==> src/rtl/deb_pkg.sv <==
// Shared types and constants for the debounce block: per-bit FSM states,
// slot register word addresses and the debounce tick threshold.
package deb_pkg;

    typedef enum logic [1:0] {
        ST_LO      = 2'd0,
        ST_WAIT_HI = 2'd1,
        ST_HI      = 2'd2,
        ST_WAIT_LO = 2'd3
    } deb_state_t;

    localparam logic [4:0] ADDR_DATA  = 5'd0;
    localparam logic [4:0] ADDR_EDGE  = 5'd1;
    localparam logic [4:0] ADDR_LIMIT = 5'd2;
    localparam logic [4:0] ADDR_MASK  = 5'd3;

    // Number of consecutive agreeing ticks needed to accept a new level.
    // The tick that moves the FSM into a WAIT state is the first of them,
    // so the counter only has to see TICK_THRESH-1 more ticks in WAIT.
    localparam int         TICK_THRESH = 4;
    localparam logic [1:0] TICK_LAST   = 2'(TICK_THRESH - 2);

endpackage

==> src/rtl/deb_cell.sv <==
// One debounced input bit: two-flop synchronizer followed by the
// LO / WAIT_HI / HI / WAIT_LO filter that only advances on prescaler ticks.
// rise pulses on the same cycle the debounced output turns 0->1.
module deb_cell
    import deb_pkg::*;
(
    input  logic clk,
    input  logic reset,
    input  logic din,
    input  logic tick,
    output logic dout,
    output logic rise
);

    logic [1:0] sync_q;
    logic       sync;
    deb_state_t state_q, state_d;
    logic [1:0] cnt_q, cnt_d;

    assign sync = sync_q[1];

    // Bring the raw asynchronous input into the clk domain.
    always_ff @(posedge clk) begin
        if (reset) sync_q <= 2'b00;
        else       sync_q <= {sync_q[0], din};
    end

    // State and agreeing-tick counter registers.
    always_ff @(posedge clk) begin
        if (reset) begin
            state_q <= ST_LO;
            cnt_q   <= 2'd0;
        end else begin
            state_q <= state_d;
            cnt_q   <= cnt_d;
        end
    end

    // Next state: every decision is taken on a tick; a disagreeing sample
    // during a WAIT state drops straight back to the stable level.
    always_comb begin
        state_d = state_q;
        cnt_d   = cnt_q;
        if (tick) begin
            case (state_q)
                ST_LO: begin
                    if (sync) begin
                        state_d = ST_WAIT_HI;
                        cnt_d   = 2'd0;
                    end
                end
                ST_WAIT_HI: begin
                    if (!sync) begin
                        state_d = ST_LO;
                        cnt_d   = 2'd0;
                    end else if (cnt_q == TICK_LAST) begin
                        state_d = ST_HI;
                        cnt_d   = 2'd0;
                    end else begin
                        cnt_d = cnt_q + 2'd1;
                    end
                end
                ST_HI: begin
                    if (!sync) begin
                        state_d = ST_WAIT_LO;
                        cnt_d   = 2'd0;
                    end
                end
                ST_WAIT_LO: begin
                    if (sync) begin
                        state_d = ST_HI;
                        cnt_d   = 2'd0;
                    end else if (cnt_q == TICK_LAST) begin
                        state_d = ST_LO;
                        cnt_d   = 2'd0;
                    end else begin
                        cnt_d = cnt_q + 2'd1;
                    end
                end
                default: begin
                    state_d = ST_LO;
                    cnt_d   = 2'd0;
                end
            endcase
        end
    end

    assign dout = (state_q == ST_HI) || (state_q == ST_WAIT_LO);
    assign rise = (state_q == ST_WAIT_HI) && (state_d == ST_HI);

endmodule

==> src/rtl/debounce_core.sv <==
// Debounce slot: W debounced inputs with a programmable tick prescaler,
// a W1C rise-capture register and a small register slot interface.
// Optional feature macro DEB_IRQ_EN adds an irq mask register at word
// address 3 and a registered level interrupt output irq.
module debounce_core
    import deb_pkg::*;
#(
    parameter int          W         = 8,
    parameter logic [31:0] LIMIT_DEF = 32'd500000
) (
    input  logic          clk,
    input  logic          reset,
    input  logic          cs,
    input  logic          read,
    input  logic          write,
    input  logic [4:0]    addr,
    input  logic [31:0]   wr_data,
    output logic [31:0]   rd_data,
    input  logic [W-1:0]  din,
    output logic [W-1:0]  dout
`ifdef DEB_IRQ_EN
    ,
    output logic          irq
`endif
);

    logic          wr_en;
    logic [31:0]   limit_q;
    logic [31:0]   limit_eff;
    logic [31:0]   pre_cnt_q;
    logic          tick;
    logic [W-1:0]  rise;
    logic [W-1:0]  capture_q;
    logic [W-1:0]  capture_clr;
    logic [31:0]   rd_mux;
    logic          unused_read;

    // Reads are side-effect free, so the strobe carries no information here.
    assign unused_read = read;

    assign wr_en       = cs & write;
    assign limit_eff   = (limit_q == 32'd0) ? 32'd1 : limit_q;
    assign tick        = (pre_cnt_q >= (limit_eff - 32'd1));
    assign capture_clr = (wr_en && addr == ADDR_EDGE) ? wr_data[W-1:0] : '0;

    // Tick period register.
    always_ff @(posedge clk) begin
        if (reset)                          limit_q <= LIMIT_DEF;
        else if (wr_en && addr == ADDR_LIMIT) limit_q <= wr_data;
    end

    // Prescaler: restarts from zero whenever a new period is written.
    always_ff @(posedge clk) begin
        if (reset)                            pre_cnt_q <= 32'd0;
        else if (wr_en && addr == ADDR_LIMIT) pre_cnt_q <= 32'd0;
        else if (tick)                        pre_cnt_q <= 32'd0;
        else                                  pre_cnt_q <= pre_cnt_q + 32'd1;
    end

    for (genvar i = 0; i < W; i++) begin : g_cell
        deb_cell u_cell (
            .clk   (clk),
            .reset (reset),
            .din   (din[i]),
            .tick  (tick),
            .dout  (dout[i]),
            .rise  (rise[i])
        );
    end

    // Rise capture: software clears with write-one, a fresh rise always wins.
    always_ff @(posedge clk) begin
        if (reset) capture_q <= '0;
        else       capture_q <= (capture_q & ~capture_clr) | rise;
    end

`ifdef DEB_IRQ_EN
    logic [W-1:0] mask_q;

    // Interrupt mask register.
    always_ff @(posedge clk) begin
        if (reset)                           mask_q <= '0;
        else if (wr_en && addr == ADDR_MASK) mask_q <= wr_data[W-1:0];
    end

    // Registered interrupt level, one cycle behind the capture register.
    always_ff @(posedge clk) begin
        if (reset) irq <= 1'b0;
        else       irq <= |(capture_q & mask_q);
    end
`endif

    // Read mux over registered state; unused upper bits stay zero.
    always_comb begin
        rd_mux = 32'd0;
        case (addr)
            ADDR_DATA:  rd_mux[W-1:0] = dout;
            ADDR_EDGE:  rd_mux[W-1:0] = capture_q;
            ADDR_LIMIT: rd_mux        = limit_q;
`ifdef DEB_IRQ_EN
            ADDR_MASK:  rd_mux[W-1:0] = mask_q;
`endif
            default:    rd_mux        = 32'd0;
        endcase
    end

    assign rd_data = rd_mux;

endmodule

==> config.mk <==
export PLATFORM = asap7
export DESIGN_NAME = debounce_core
export DESIGN_NICKNAME = d
export VERILOG_FILES = /design/src/rtl/deb_pkg.sv /design/src/rtl/deb_cell.sv /design/src/rtl/debounce_core.sv
export SDC_FILE = /design/constraint.sdc
export NUM_CORES = 1
export LEC_CHECK = 0
export BUFFER_PORTS_ARGS = -buffer_cell BUFx2_ASAP7_75t_R
export CORE_MARGIN = 1
export CORE_UTILIZATION = 54
export CORNER = BC
export DETAILED_ROUTE_END_ITERATION = 12
export PLACE_DENSITY = 0.8
export SLEW_MARGIN = 20
export SYNTH_ARGS = -nofsm -noshare
export SYNTH_HDL_FRONTEND = slang
export SYNTH_HIERARCHICAL = 1
export SYNTH_MINIMUM_KEEP_SIZE = 0
export SYNTH_SLANG_ARGS = --single-unit
==> constraint.sdc <==
# times in ps, capacitances in fF
create_clock -name clk -period 555 [get_ports clk]
set_input_delay 0 -clock clk [delete_from_list [all_inputs] [get_ports clk]]
set_output_delay 0 -clock clk [all_outputs]
set_load 10 [all_outputs]
Yosys cells after proc, flatten, opt, wreduce, memory -nomap -nowiden
Index checks and enable logic that the tools add are counted.

cells by class
  reduce and logical (&&, ||, !) cells = 37
  equal/unequal tests = 58
  muxes and demuxes = 116
  bitwise operators = 4
  add/subtract/negate cells = 10
  order comparisons = 1

operators with widths
  kind                     count
  $mux W2                  96
  $pmux W2 S4              16
  $eq A2 B2 Y1 const B     32
  $add A32 B1 Y32 const B  1
  $ge A32 B32 Y1           1
  $logic_not A32 Y1        1
  $mux W32                 1
  $sub A32 B1 Y32 const B  1
  $mux W24                 1
  $pmux W8 S3              1
  $reduce_and A3 Y1        8
  $add A2 B1 Y2 const B    8
  $eq A2 B1 Y1 const B     8
  $logic_not A2 Y1         8
  $ne A2 B1 Y1 const B     8
  $ne A2 B2 Y1 const B     8
  $logic_and A1 B1 Y1      10
  $and A8 B8 Y8            1
  $logic_or A1 B1 Y1       8
  $mux W8                  1
  $not A8 Y8               1
  $or A8 B8 Y8             1
  $eq A5 B1 Y1 const B     1
  $eq A5 B2 Y1 const B     1
  3 further kinds          3

word-level totals
  input bits = 50
  register bits after elaboration = 120

Longest topological paths before layout
Gate-level depths: netlist of the first run.

  depth after elaboration = 8
  depth in mapped cells = 18
  depth with buffers taken out = 14

Hierarchy
The synthesis of the first run kept the hierarchy.

by module, submodules not included
  module         times used  area an instance (µm²)  cells an instance  seq. area each (µm²)
  debounce_core  1           77.988                  632                20.995
  deb_cell       8           4.593                   34                 1.750

Worst setup path before layout of the first run
Ideal clock, no wire load.

  path type = reg2reg
  start point = register limit_q[10]
  end point = register capture_q[0]
  data arrival time = 474.0 ps
  library setup time = 15.1 ps
  path buffers = 4
  stages on the path, launching flop included = 19
  required time = 539.9 ps
  setup slack = 66.0 ps
  path through = DFFHQNx1 -> BUFx2 -> AND4x1 -> AND4x1 -> BUFx2 -> NAND3x1 -> NAND2x1 -> XNOR2x2 -> AOI22x1 -> AND5x1 -> NAND2x1 -> OR4x1 -> BUFx2 -> NAND3x1 -> BUFx6f -> INVx1 -> OR4x1 -> NOR3x1 -> OA21x2

on the way
  word-level cells in the longest chain between the ends = 8

RTL lines
  item                    line                 RTL
  from (decl)             debounce_core.sv:28  logic [31:0] limit_q;
  from (signal assigned)  debounce_core.sv:49  else if (wr_en && addr == ADDR_LIMIT) limit_q <= wr_data;
  $logic_not A32 Y1       debounce_core.sv:42  assign limit_eff = (limit_q == 32'd0) ? 32'd1 : limit_q;
  $mux W32 *              debounce_core.sv:42
  $sub A32 B1 Y32 *       debounce_core.sv:43  assign tick = (pre_cnt_q >= (limit_eff - 32'd1));
  $ge A32 B32 Y1 *        debounce_core.sv:43
  via tick                debounce_core.sv:31  logic tick;
  $mux W2 *               deb_cell.sv:44       if (tick) begin
  $eq A2 B2 Y1 *          deb_cell.sv:89       assign rise = (state_q == ST_WAIT_HI) && (state_d == ST_HI);
  $logic_and A1 B1 Y1 *   deb_cell.sv:89
  via rise[0]             debounce_core.sv:32  logic [W-1:0] rise;
  $or A8 B8 Y8 *          debounce_core.sv:74  else capture_q <= (capture_q & ~capture_clr) | rise;
  to (signal assigned)    debounce_core.sv:74
  to (decl)               debounce_core.sv:33  logic [W-1:0] capture_q;

The timed path passes the listed nets; every way through them passes the cells marked *.
A chain may end at the register's enable or synchronous reset.

Worst setup path in the final report of the first run
  start point = register limit_q[21]
  end point = register capture_q[5]

The elaborated chain is that of the path after synthesis.

==> impl_results.md, run 1 <==
- Die H: 16.6 um
- Synth top cells by count: DFFHQNx1, INVx1, BUFx2
- Worst R2R Start: limit_q[21]
- Post-synthesis register bit count: 120
- Fin. max-slew vios: 0
- Vias: 9473
- Worst setup SP type: flop
- Count leader, synth: DFFHQNx1
- Ranking of synthesized cells by area: DFFHQNx1, NAND2x1, BUFx2
- Core area: 208 um^2
- Placed cell area: 119 um^2
- CP max FO: 35
- # DRC: 0
- GRT Resource Usage Total: 11.1%
- Synthesized area: 115 um^2
- Hold/Removal Path Class: primary input to flop
- Fraction of layout cells with a size suffix above 1: 41.1%
- RSZ-0062 raised after global routing: false
- Unique cell type count in the Yosys netlist: 40
- Post-synth top area cell: DFFHQNx1
- Htree depth: 4
- Clk Latency, worst-skew pair: 67 ps
- Number of global-route vias before repair: 8747
- Syn nets: 954
- Critical Path Sink: capture_q[5]
- Yosys top cell area share: 30.5%
- Clock root cell: BUFx4
- Worst vdd ir: 2.98 mV
- Fin Setup TNS: 0 ps
- DR vias/cell: 7.63
- Register area share after synthesis: 30.5%
- Antenna viol nets, final: 0
- TritonCTS buffer count: 17
- Layout Utilization: 66.7%
- Sink Count: 120
- Clk pin slew, worst setup/hold paths: 12 ps
- DIE AREA: 275 um^2
- Post-route cell area: 139 um^2
- Starting DRT DRC Count: 264
- Final wirelength: 2.56 mm
- Slew headroom: 41.6%
- Layout area overhead: 20.8%
- Crit path time final: 515 ps
- # port buffers: 88
- Reg2Reg Setup Slack: 40 ps
- WP data required: 608 ps
- RePlAce Congestion: 0.556
- Ant diodes: 0
- Post_cts resized: 0
- Max Cap Viol: 0
- Max Buffers Root-to-Sink: 2
- CP Class: flop to flop
- Worst-margin pin slew: 187 ps
- FF-to-FF End: capture_q[5]
- Crit path DAT: 568 ps
- First drt pass iteration count: 4
- Die width: 16.6 um
- Fin. Hold Viols: 0
- Rows: 53
- Avg Cell Area, Syn: 0.127 um^2
- Synthesized instance count: 904
- Period utilization: 92.9%
- TritonCTS clock tree: built
- Status: completed
- First-pass GRT wire length: 4.14 mm
- CP Capture Type: flop
- Critical path origin: limit_q[21]
- Dominant synthesized flop cell: DFFHQNx1
- Setup violations, final: 0
- I/O pin total: 90
- M4 Routed Length: 223 um
- P per Cell Area: 6190 mW/mm^2
- DRT M2 WL: 895 um
- LEAKAGE: 91.4 nW
- Clk_skew: 9.10 ps
- Post-DP HPWL: 1.53 mm
- Worst R2R Path Depth: 16
- Nets: 1173
- M3 wire len: 1.35 mm
- Largest net degree at the start of global routing: 81
- Fmax: 1940 MHz
- Remaining global-route overflow: 0
- Synth Warn #: 40
- FFs w/ async S/R, synth: 0%
- Starting Density: 55.2%
- Routed wire per std cell: 2.06 um
==> worst min path at each step <==
stage                     start                         end  slack, ps  cells past startpoint
finish              wr_data[21]                 limit_q[21]          2                      6
global route        wr_data[21]                 limit_q[21]        0.1                      6
CTS                 wr_data[16]                 limit_q[16]          2                      6
detailed placement       din[1]  g_cell[1].u_cell/sync_q[0]         14                      2
global placement         din[1]  g_cell[1].u_cell/sync_q[0]         14                      2
floorplan                 reset                 limit_q[13]          2                      1
==> per-stage QoR <==
stage	power, mW	instances	setup slack [ps]	hold WS [ps]
4_1_cts	0.854	1240	57.8	1.66
6_report	0.858	1242	39.7	2.18
5_1_grt	0.870	1242	29.1	0.113
3_3_place_gp	0.392	1032	66.9	13.8
3_5_place_dp	0.392	1032	66.1	14.0
2_1_floorplan	0.381	904	66.0	1.98
==> area by class of cell <==
cell class | instances | area (um^2)
clock buffers | 22 | 5.15
clock inverters | 10 | 1.52
fillers | 883 | 69.2
inverters | 82 | 3.59
multi-input cells | 625 | 69.9
flip-flops and latches | 120 | 35.0
well taps | 106 | 3.09
repair buffers | 277 | 20.4
==> layer usage <==
| metal | share of wire (%) | GRT usage [%] | vias up |
|---|---|---|---|
| M7 | 0 | 0 | - |
| M6 | 0 | 0 | 0 |
| M5 | 3.7 | 3.16 | 0 |
| M4 | 8.7 | 2.81 | 120 |
| M3 | 53 | 24.1 | 623 |
| M2 | 35 | 23.8 | 5086 |
| M1 | - | - | 3644 |
==> logic make-up after synthesis <==
kind of cell | share of synthesized area [%]
AOI/OAI and AO/OA | 18.4
DFF | 30.5
adders and majority gates | 0.343
and+or+nand+nor | 33.6
buffers and inverters | 8.60
xor gates and xnor gates | 8.59
==> critical path, cell delays in order (launching register included) <==
cell	delay [ps]
DFFHQNx1	59
AND4x1	35
AND4x1	57
NAND3x1	42
NAND2x1	32
XNOR2x2	32
AOI22x1	14
AND5x1	35
NAND2x1	8
OR4x1	31
NAND3x1	20
BUFx6f	24
INVx1	11
OR4x1	36
NOR3x1	12
OA21x2	18
BUFx2	13
==> registers in the layout, indices dropped and copies added (netlist names) <==
| register | flops |
|---|---|
| capture_q | 8 |
| g_cell.u_cell/cnt_q | 16 |
| g_cell.u_cell/state_q | 16 |
| g_cell.u_cell/sync_q | 16 |
| limit_q | 32 |
| pre_cnt_q | 32 |
==> layout by cell type, fill, tap and decap left out, types with 12 or more instances in the layout <==
| cell | Yosys | layout |
|---|---|---|
| OR3x1 | 30 | 29 |
| INVx1 | 82 | 82 |
| OR5x1 | 20 | 20 |
| AND4x1 | 31 | 31 |
| OR2x2 | 13 | 13 |
| NOR2x1 | 51 | 51 |
| AOI21x1 | 14 | 14 |
| OA21x2 | 24 | 24 |
| BUFx2 | 67 | 266 |
| XOR2x2 | 19 | 19 |
| BUFx10 | 0 | 16 |
| AOI211x1 | 12 | 12 |
| NAND2x1 | 64 | 64 |
| OAI21x1 | 21 | 21 |
| OR4x1 | 32 | 32 |
| NAND3x1 | 23 | 23 |
| DFFHQNx1 | 120 | 120 |
| OA211x2 | 37 | 37 |
| AO21x1 | 44 | 44 |
| XNOR2x2 | 25 | 25 |
| AND2x2 | 22 | 22 |
| AND5x1 | 33 | 33 |
| OAI22x1 | 13 | 13 |
| AND3x1 | 44 | 44 |
==> what timing repair did <==
item | 4_1_cts | 5_1_grt
endpoints found under the setup margin | 0 | 0
endpoints found under the hold margin | 48 | 2
hold buffers | 176 | 2
setup buffers | 0 | 0
==> power by group <==
group,internal (mW),leakage (nW),switching (mW),total [mW]
sequential,0.333,19.4,0.00777,0.341
combinational,0.0361,66.0,0.0289,0.0651
clock,0.282,5.93,0.170,0.452
total,0.651,91.4,0.206,0.858
No activity file was read; power rests on OpenSTA's default activity.
==> run 2, diff against run 1 <==
- CELL_PAD_IN_SITES_DETAIL_PLACEMENT: not set -> 0
- CELL_PAD_IN_SITES_GLOBAL_PLACEMENT: not set -> 1
- CORE_UTILIZATION: 54 -> 48
- PLACE_DENSITY: 0.8 -> 0.87
==> run 2 against run 1 <==
  * Via count is 5.4% lower
  * Register-to-register slack better by 5 ps
  * Setup slack better by 4.8 ps
  * Routed wire length is 9.0% lower
  * Critical path type unchanged
  * Critical endpoint unchanged
  * Largest cell class unchanged
==> impl_results.md, run 2 (same netlist as run 1, synthesis figures left out) <==
- Status: completed
- Ant diodes: 0
- RSZ-0062 raised after global routing: false
- Starting DRT DRC Count: 219
- Cell family contributing the most delay on the critical path: simple AND/OR/NAND/NOR gates
- Crit path DAT: 563 ps
- Crit-path slowest cell: AND4x1
- Layout Utilization: 59.9%
- Sink Count: 120
- Slew headroom: 61.0%
- Fin. max-slew vios: 0
- Critical Path Sink: capture_q[5]
- Worst hold slack: 5.96 ps
- TritonCTS clock tree: built
- Worst path buffer plus inverter count: 4
- Clk pin slew, worst setup/hold paths: 12 ps
- Max Cap Viol: 0
- CP Capture Type: flop
- Die width: 17.5 um
- RePlAce Congestion: 0.569
- Critical path origin: limit_q[8]
- Fin. Hold Viols: 0
- Die H: 17.5 um
- # DRC: 0
- Reg2Reg Setup Slack: 45 ps
- Vias: 8961
- Fmax: 1960 MHz
- CP Class: flop to flop
- Most common cell after layout, fill and taps aside: BUFx2
- FF-to-FF End: capture_q[5]
- Remaining global-route overflow: 0
- P per Cell Area: 6490 mW/mm^2
- Starting Density: 49.3%
- Hold/Removal Path Class: primary input to flop
- Core area: 233 um^2
- DIE AREA: 305 um^2
- Multi-input gate area: 69.9 um^2
- Period utilization: 92.0%
- Worst-margin pin slew: 125 ps
- First drt pass iteration count: 4
- Max Buffers Root-to-Sink: 2
- Rows: 56
- Fin Setup TNS: 0 ps
- Worst R2R Path Depth: 17
- WP data required: 608 ps
- Post-route insts no fill: 1249
- LEAKAGE: 92.5 nW
- GRT Resource Usage Total: 9.38%
- I/O pin total: 90
- Clock root cell: BUFx4
- Largest registers: limit_q (32), pre_cnt_q (32)
- First-pass GRT wire length: 3.83 mm
- Htree depth: 4
- Antenna viol nets, final: 0
- Post-CTS setup buffers: 0
- Clk Latency, worst-skew pair: 62 ps
- Register Area: 35.0 um^2
- Leading cell types in the layout, fill and taps excluded: BUFx2, DFFHQNx1, INVx1
- Filler cells: 1090
- Post_cts resized: 0
- Final wirelength: 2.33 mm
- Setup violations, final: 0
- Fraction of layout cells with a size suffix above 1: 41.2%
- Power after layout: 0.905 mW
- Clk_skew: 3.61 ps
- Crit path time final: 510 ps
- Critical path depth in cells: 17
- Post-DP HPWL: 1.52 mm
- Largest net degree at the start of global routing: 50
- Worst vdd ir: 3.19 mV
- # port buffers: 88
- TritonCTS buffer count: 17
- Worst setup SP type: flop
- Routed wire per std cell: 1.87 um
- Nets: 1174
- Number of instances in the placed design: 1038
- Critical-path cell list: BUFx3 > AND4x1 > AND4x1 > NAND3x1 > NAND2x1 > XNOR2x2 > AOI22x1 > AND5x1 > NAND2x1 > OR4x1 > NAND3x1 > BUFx6f > INVx1 > OR4x1 > NOR3x1 > OA21x2 > BUFx2
- Number of global-route vias before repair: 8537
- Worst R2R Start: limit_q[8]
- CP max FO: 35
- DR vias/cell: 7.17
- Layout area overhead: 21.4%
- CP peak stage delay: 60 ps
run 2: cell count changes in the layout (fill, tap and decap cells not counted):
cell,previous run,this run
BUFx24,3,5
BUFx6f,1,2
CKINVDCx5p33,1,0
BUFx12,2,4
INVx6,6,0
CKINVDCx6p67,1,0
BUFx3,10,9
INVx5,0,1
BUFx4f,0,2
BUFx2,266,268
run 2: worst min path at each step:
stage / startpoint / to / cells past startpoint
5_1_grt: wr_data[27] / limit_q[27] / 6
6_report: wr_data[27] / limit_q[27] / 6
4_1_cts: wr_data[4] / capture_q[4] / 7
3_5_place_dp: din[5] / g_cell[5].u_cell/sync_q[0] / 2
2_1_floorplan: reset / limit_q[13] / 1
3_3_place_gp: din[0] / g_cell[0].u_cell/sync_q[0] / 2
run 2: tightest hold or removal path, cell delays in order:
cell and delay [ps]:
BUFx2 11, BUFx2 12, BUFx2 12, BUFx2 12, OA211x2 20, BUFx2 13
run 2: per-stage QoR:
stage,worst slack (ps),cell area (um^2)
2_1_floorplan,66.0,115
3_3_place_gp,63.9,119
3_5_place_dp,63.6,119
4_1_cts,53.9,139
5_1_grt,33.6,139
6_report,44.5,139
run 2: what timing repair did:
item,CTS,global route
setup endpoints to repair,0,0
hold buffers,179,0
hold endpoints to repair,60,0
run 2: power by group:
group | switching (mW) | leakage, nW | internal (mW)
registers | 0.00753 | 19.4 | 0.333
logic | 0.0278 | 66.3 | 0.0361
clock network | 0.148 | 6.80 | 0.352
total | 0.183 | 92.5 | 0.721
run 2: cell type report:
cell class / count / area share [%]
clock inverter: 3 / 0.178
inverter: 82 / 2.57
multi-input combinational: 625 / 50.2
sequential: 120 / 25.1
clock buffer: 29 / 4.88
tap: 112 / 2.34
timing repair buffer: 278 / 14.7
run 2: routing by layer:
layer  global-route usage, %  routed length [um]
M2                      20.7                 905
M3                      19.7                1200
M4                      2.64                 159
M5                      2.36                  69
M6                         0                   0
M7                         0                   0
==> run 3, diff against run 2 <==
- PLACE_DENSITY: 0.87 -> not set
- PLACE_DENSITY_LB_ADDON: not set -> 0.15
==> run 3 against run 2 <==
  * Maximum frequency up 5.4%
  * Core utilization down 0.13 points
  * Largest cell class unchanged
  * Global-route usage up 0.69 points
  * Cell count up 0.24%
  * Design area down 0.21%
  * Register-to-register slack better by 26 ps
  * Critical path depth up 1
  * Worst hold slack worse by 3.6 ps
  * Count of clock-buffer cells in the layout down 5
  * Clock power down 7.6%
  * Routed wire length up 6.6%
==> impl_results.md, run 3 (same netlist as run 1, synthesis figures left out) <==
- Die width: 17.5 um
- Nets: 1177
- Core area: 233 um^2
- Period utilization: 87.2%
- CP max FO: 18
- First-pass GRT wire length: 4.06 mm
- HP Start: wr_data[18]
- # DRC: 0
- WHS Path Cells: 6
- Clk_skew: 4.19 ps
- Htree depth: 4
- Post-route insts no fill: 1252
- Clk Latency, worst-skew pair: 62 ps
- Worst-margin pin slew: 193 ps
- Sink Count: 120
- Worst R2R Start: limit_q[10]
- Remaining global-route overflow: 0
- Hold/Removal Path Class: primary input to flop
- Die H: 17.5 um
- Filler cells: 1207
- Clock root cell: BUFx4
- I/O pin total: 90
- P per Cell Area: 6240 mW/mm^2
- Crit path time final: 484 ps
- FF-to-FF End: capture_q[5]
- Max Cap Viol: 0
- Slew headroom: 39.8%
- Multi-input gate area: 69.9 um^2
- Fin Setup TNS: 0 ps
- TritonCTS buffer count: 17
- First drt pass iteration count: 4
- CP Capture Type: flop
- Worst vdd ir: 2.67 mV
- Routing usage on M4: 2.03%
- Post-CTS setup buffers: 0
- Largest registers: limit_q (32), pre_cnt_q (32)
- Starting Density: 49.3%
- Fraction of layout cells with a size suffix above 1: 41.3%
- Starting DRT DRC Count: 154
- Register Area: 35.0 um^2
- Vias: 9145
- Post-DP HPWL: 1.75 mm
- Crit path DAT: 538 ps
- Routed wire per std cell: 1.99 um
- Setup violations, final: 0
- WP data required: 609 ps
- Layout area overhead: 21.2%
- Hold EP: limit_q[18]
- Worst setup SP type: flop
- Number of global-route vias before repair: 8984
- Status: completed
- RSZ-0062 raised after global routing: false
- Final wirelength: 2.49 mm
- M2 Use GR: 20.4%
- LEAKAGE: 92.1 nW
- Most common cell after layout, fill and taps aside: BUFx2
- Leading cell types in the layout, fill and taps excluded: BUFx2, DFFHQNx1, INVx1
- # port buffers: 88
- RePlAce Congestion: 0.561
- Reg2Reg Setup Slack: 71 ps
- Max Buffers Root-to-Sink: 2
- GRT Resource Usage Total: 10.1%
- CP Class: flop to flop
- Fin. max-slew vios: 0
- Ant diodes: 0
- Rows: 56
- GRT Max-Usage Layer: M3
- Antenna viol nets, final: 0
- TritonCTS clock tree: built
- Critical-path cell list: BUFx3 > AND4x1 > AND4x1 > BUFx3 > AOI21x1 > AND2x2 > XNOR2x2 > OA22x2 > AND5x1 > AOI22x1 > OR4x1 > NAND3x1 > BUFx6f > INVx1 > OR4x1 > NOR3x1 > OA21x2 > BUFx2
- Worst R2R Path Depth: 18
- Fin. Hold Viols: 0
- Fmax: 2070 MHz
- Clk pin slew, worst setup/hold paths: 13 ps
- M3 usage: 23.1%
- Largest net degree at the start of global routing: 79
- DR vias/cell: 7.30
- DIE AREA: 305 um^2
- Number of instances in the placed design: 1045
- CP peak stage delay: 46 ps
- Crit-path slowest cell: AND4x1
## run 3: cell types whose count changed in the layout (fill, tap and decap cells not counted), sizes merged
| cell | before | now |
|---|---|---|
| BUF | 307 | 305 |
| INV | 85 | 90 |
## run 3: metrics by stage
step | util (%) | setup WS (ps) | area, um^2 | hold WS (ps) | power, mW
6_report | 59.7 | 70.8 | 139 | 2.37 | 0.867
3_5_place_dp | 51.5 | 81.7 | 120 | 11.8 | 0.392
4_1_cts | 59.7 | 72.6 | 139 | 0.0533 | 0.870
2_1_floorplan | - | 66.0 | 115 | 1.98 | 0.381
5_1_grt | 59.7 | 53.8 | 139 | 0.0662 | 0.885
3_3_place_gp | 51.5 | 84.5 | 120 | 11.5 | 0.392
## run 3: per-layer routing
metal	routed length (um)	share of wire, %
M6	0	0
M3	1360	55
M4	155	6.2
M7	0	0
M5	72	2.9
M2	895	36
## run 3: layout make-up
| cell class | instances | area share (%) |
|---|---|---|
| clock buffer | 24 | 4.07 |
| clock inverter | 8 | 0.556 |
| sequential | 120 | 25.2 |
| tap | 112 | 2.35 |
| timing repair buffer | 281 | 15.0 |
| multi-input combinational | 625 | 50.3 |
| inverter | 82 | 2.58 |
## run 3: how the worst max path moves through the flow
stage	end	slack [ps]	from	cells past startpoint
after global routing	capture_q[5]	54	limit_q[0]	16
after floorplan	capture_q[0]	66	limit_q[10]	18
after detailed placement	capture_q[5]	82	limit_q[10]	17
after CTS	capture_q[5]	73	limit_q[10]	18
final	capture_q[5]	71	limit_q[10]	18
after global placement	capture_q[5]	84	limit_q[10]	17
## run 3: critical path: cells and delay by family (launching register included)
| family | cells | cell delay, ps |
|---|---|---|
| buffers and inverters | 5 | 93 |
| and+or+nand+nor | 8 | 244 |
| AOI/OAI and AO/OA | 4 | 70 |
| DFF | 1 | 36 |
| xor gates and xnor gates | 1 | 24 |
## run 3: repair_timing
action / 4_1_cts / 5_1_grt
resized for setup: 0 / 0
hold buffers: 175 / 0
endpoints found under the hold margin: 49 / 0
setup endpoints to repair: 0 / 0
## run 3: power breakdown
part / internal [mW] / leakage (nW) / total [mW] / switching, mW
Clock: 0.302 / 6.14 / 0.462 / 0.160
Combinational: 0.0363 / 66.5 / 0.0643 / 0.0279
Sequential: 0.333 / 19.4 / 0.341 / 0.00753
Total: 0.672 / 92.1 / 0.867 / 0.195
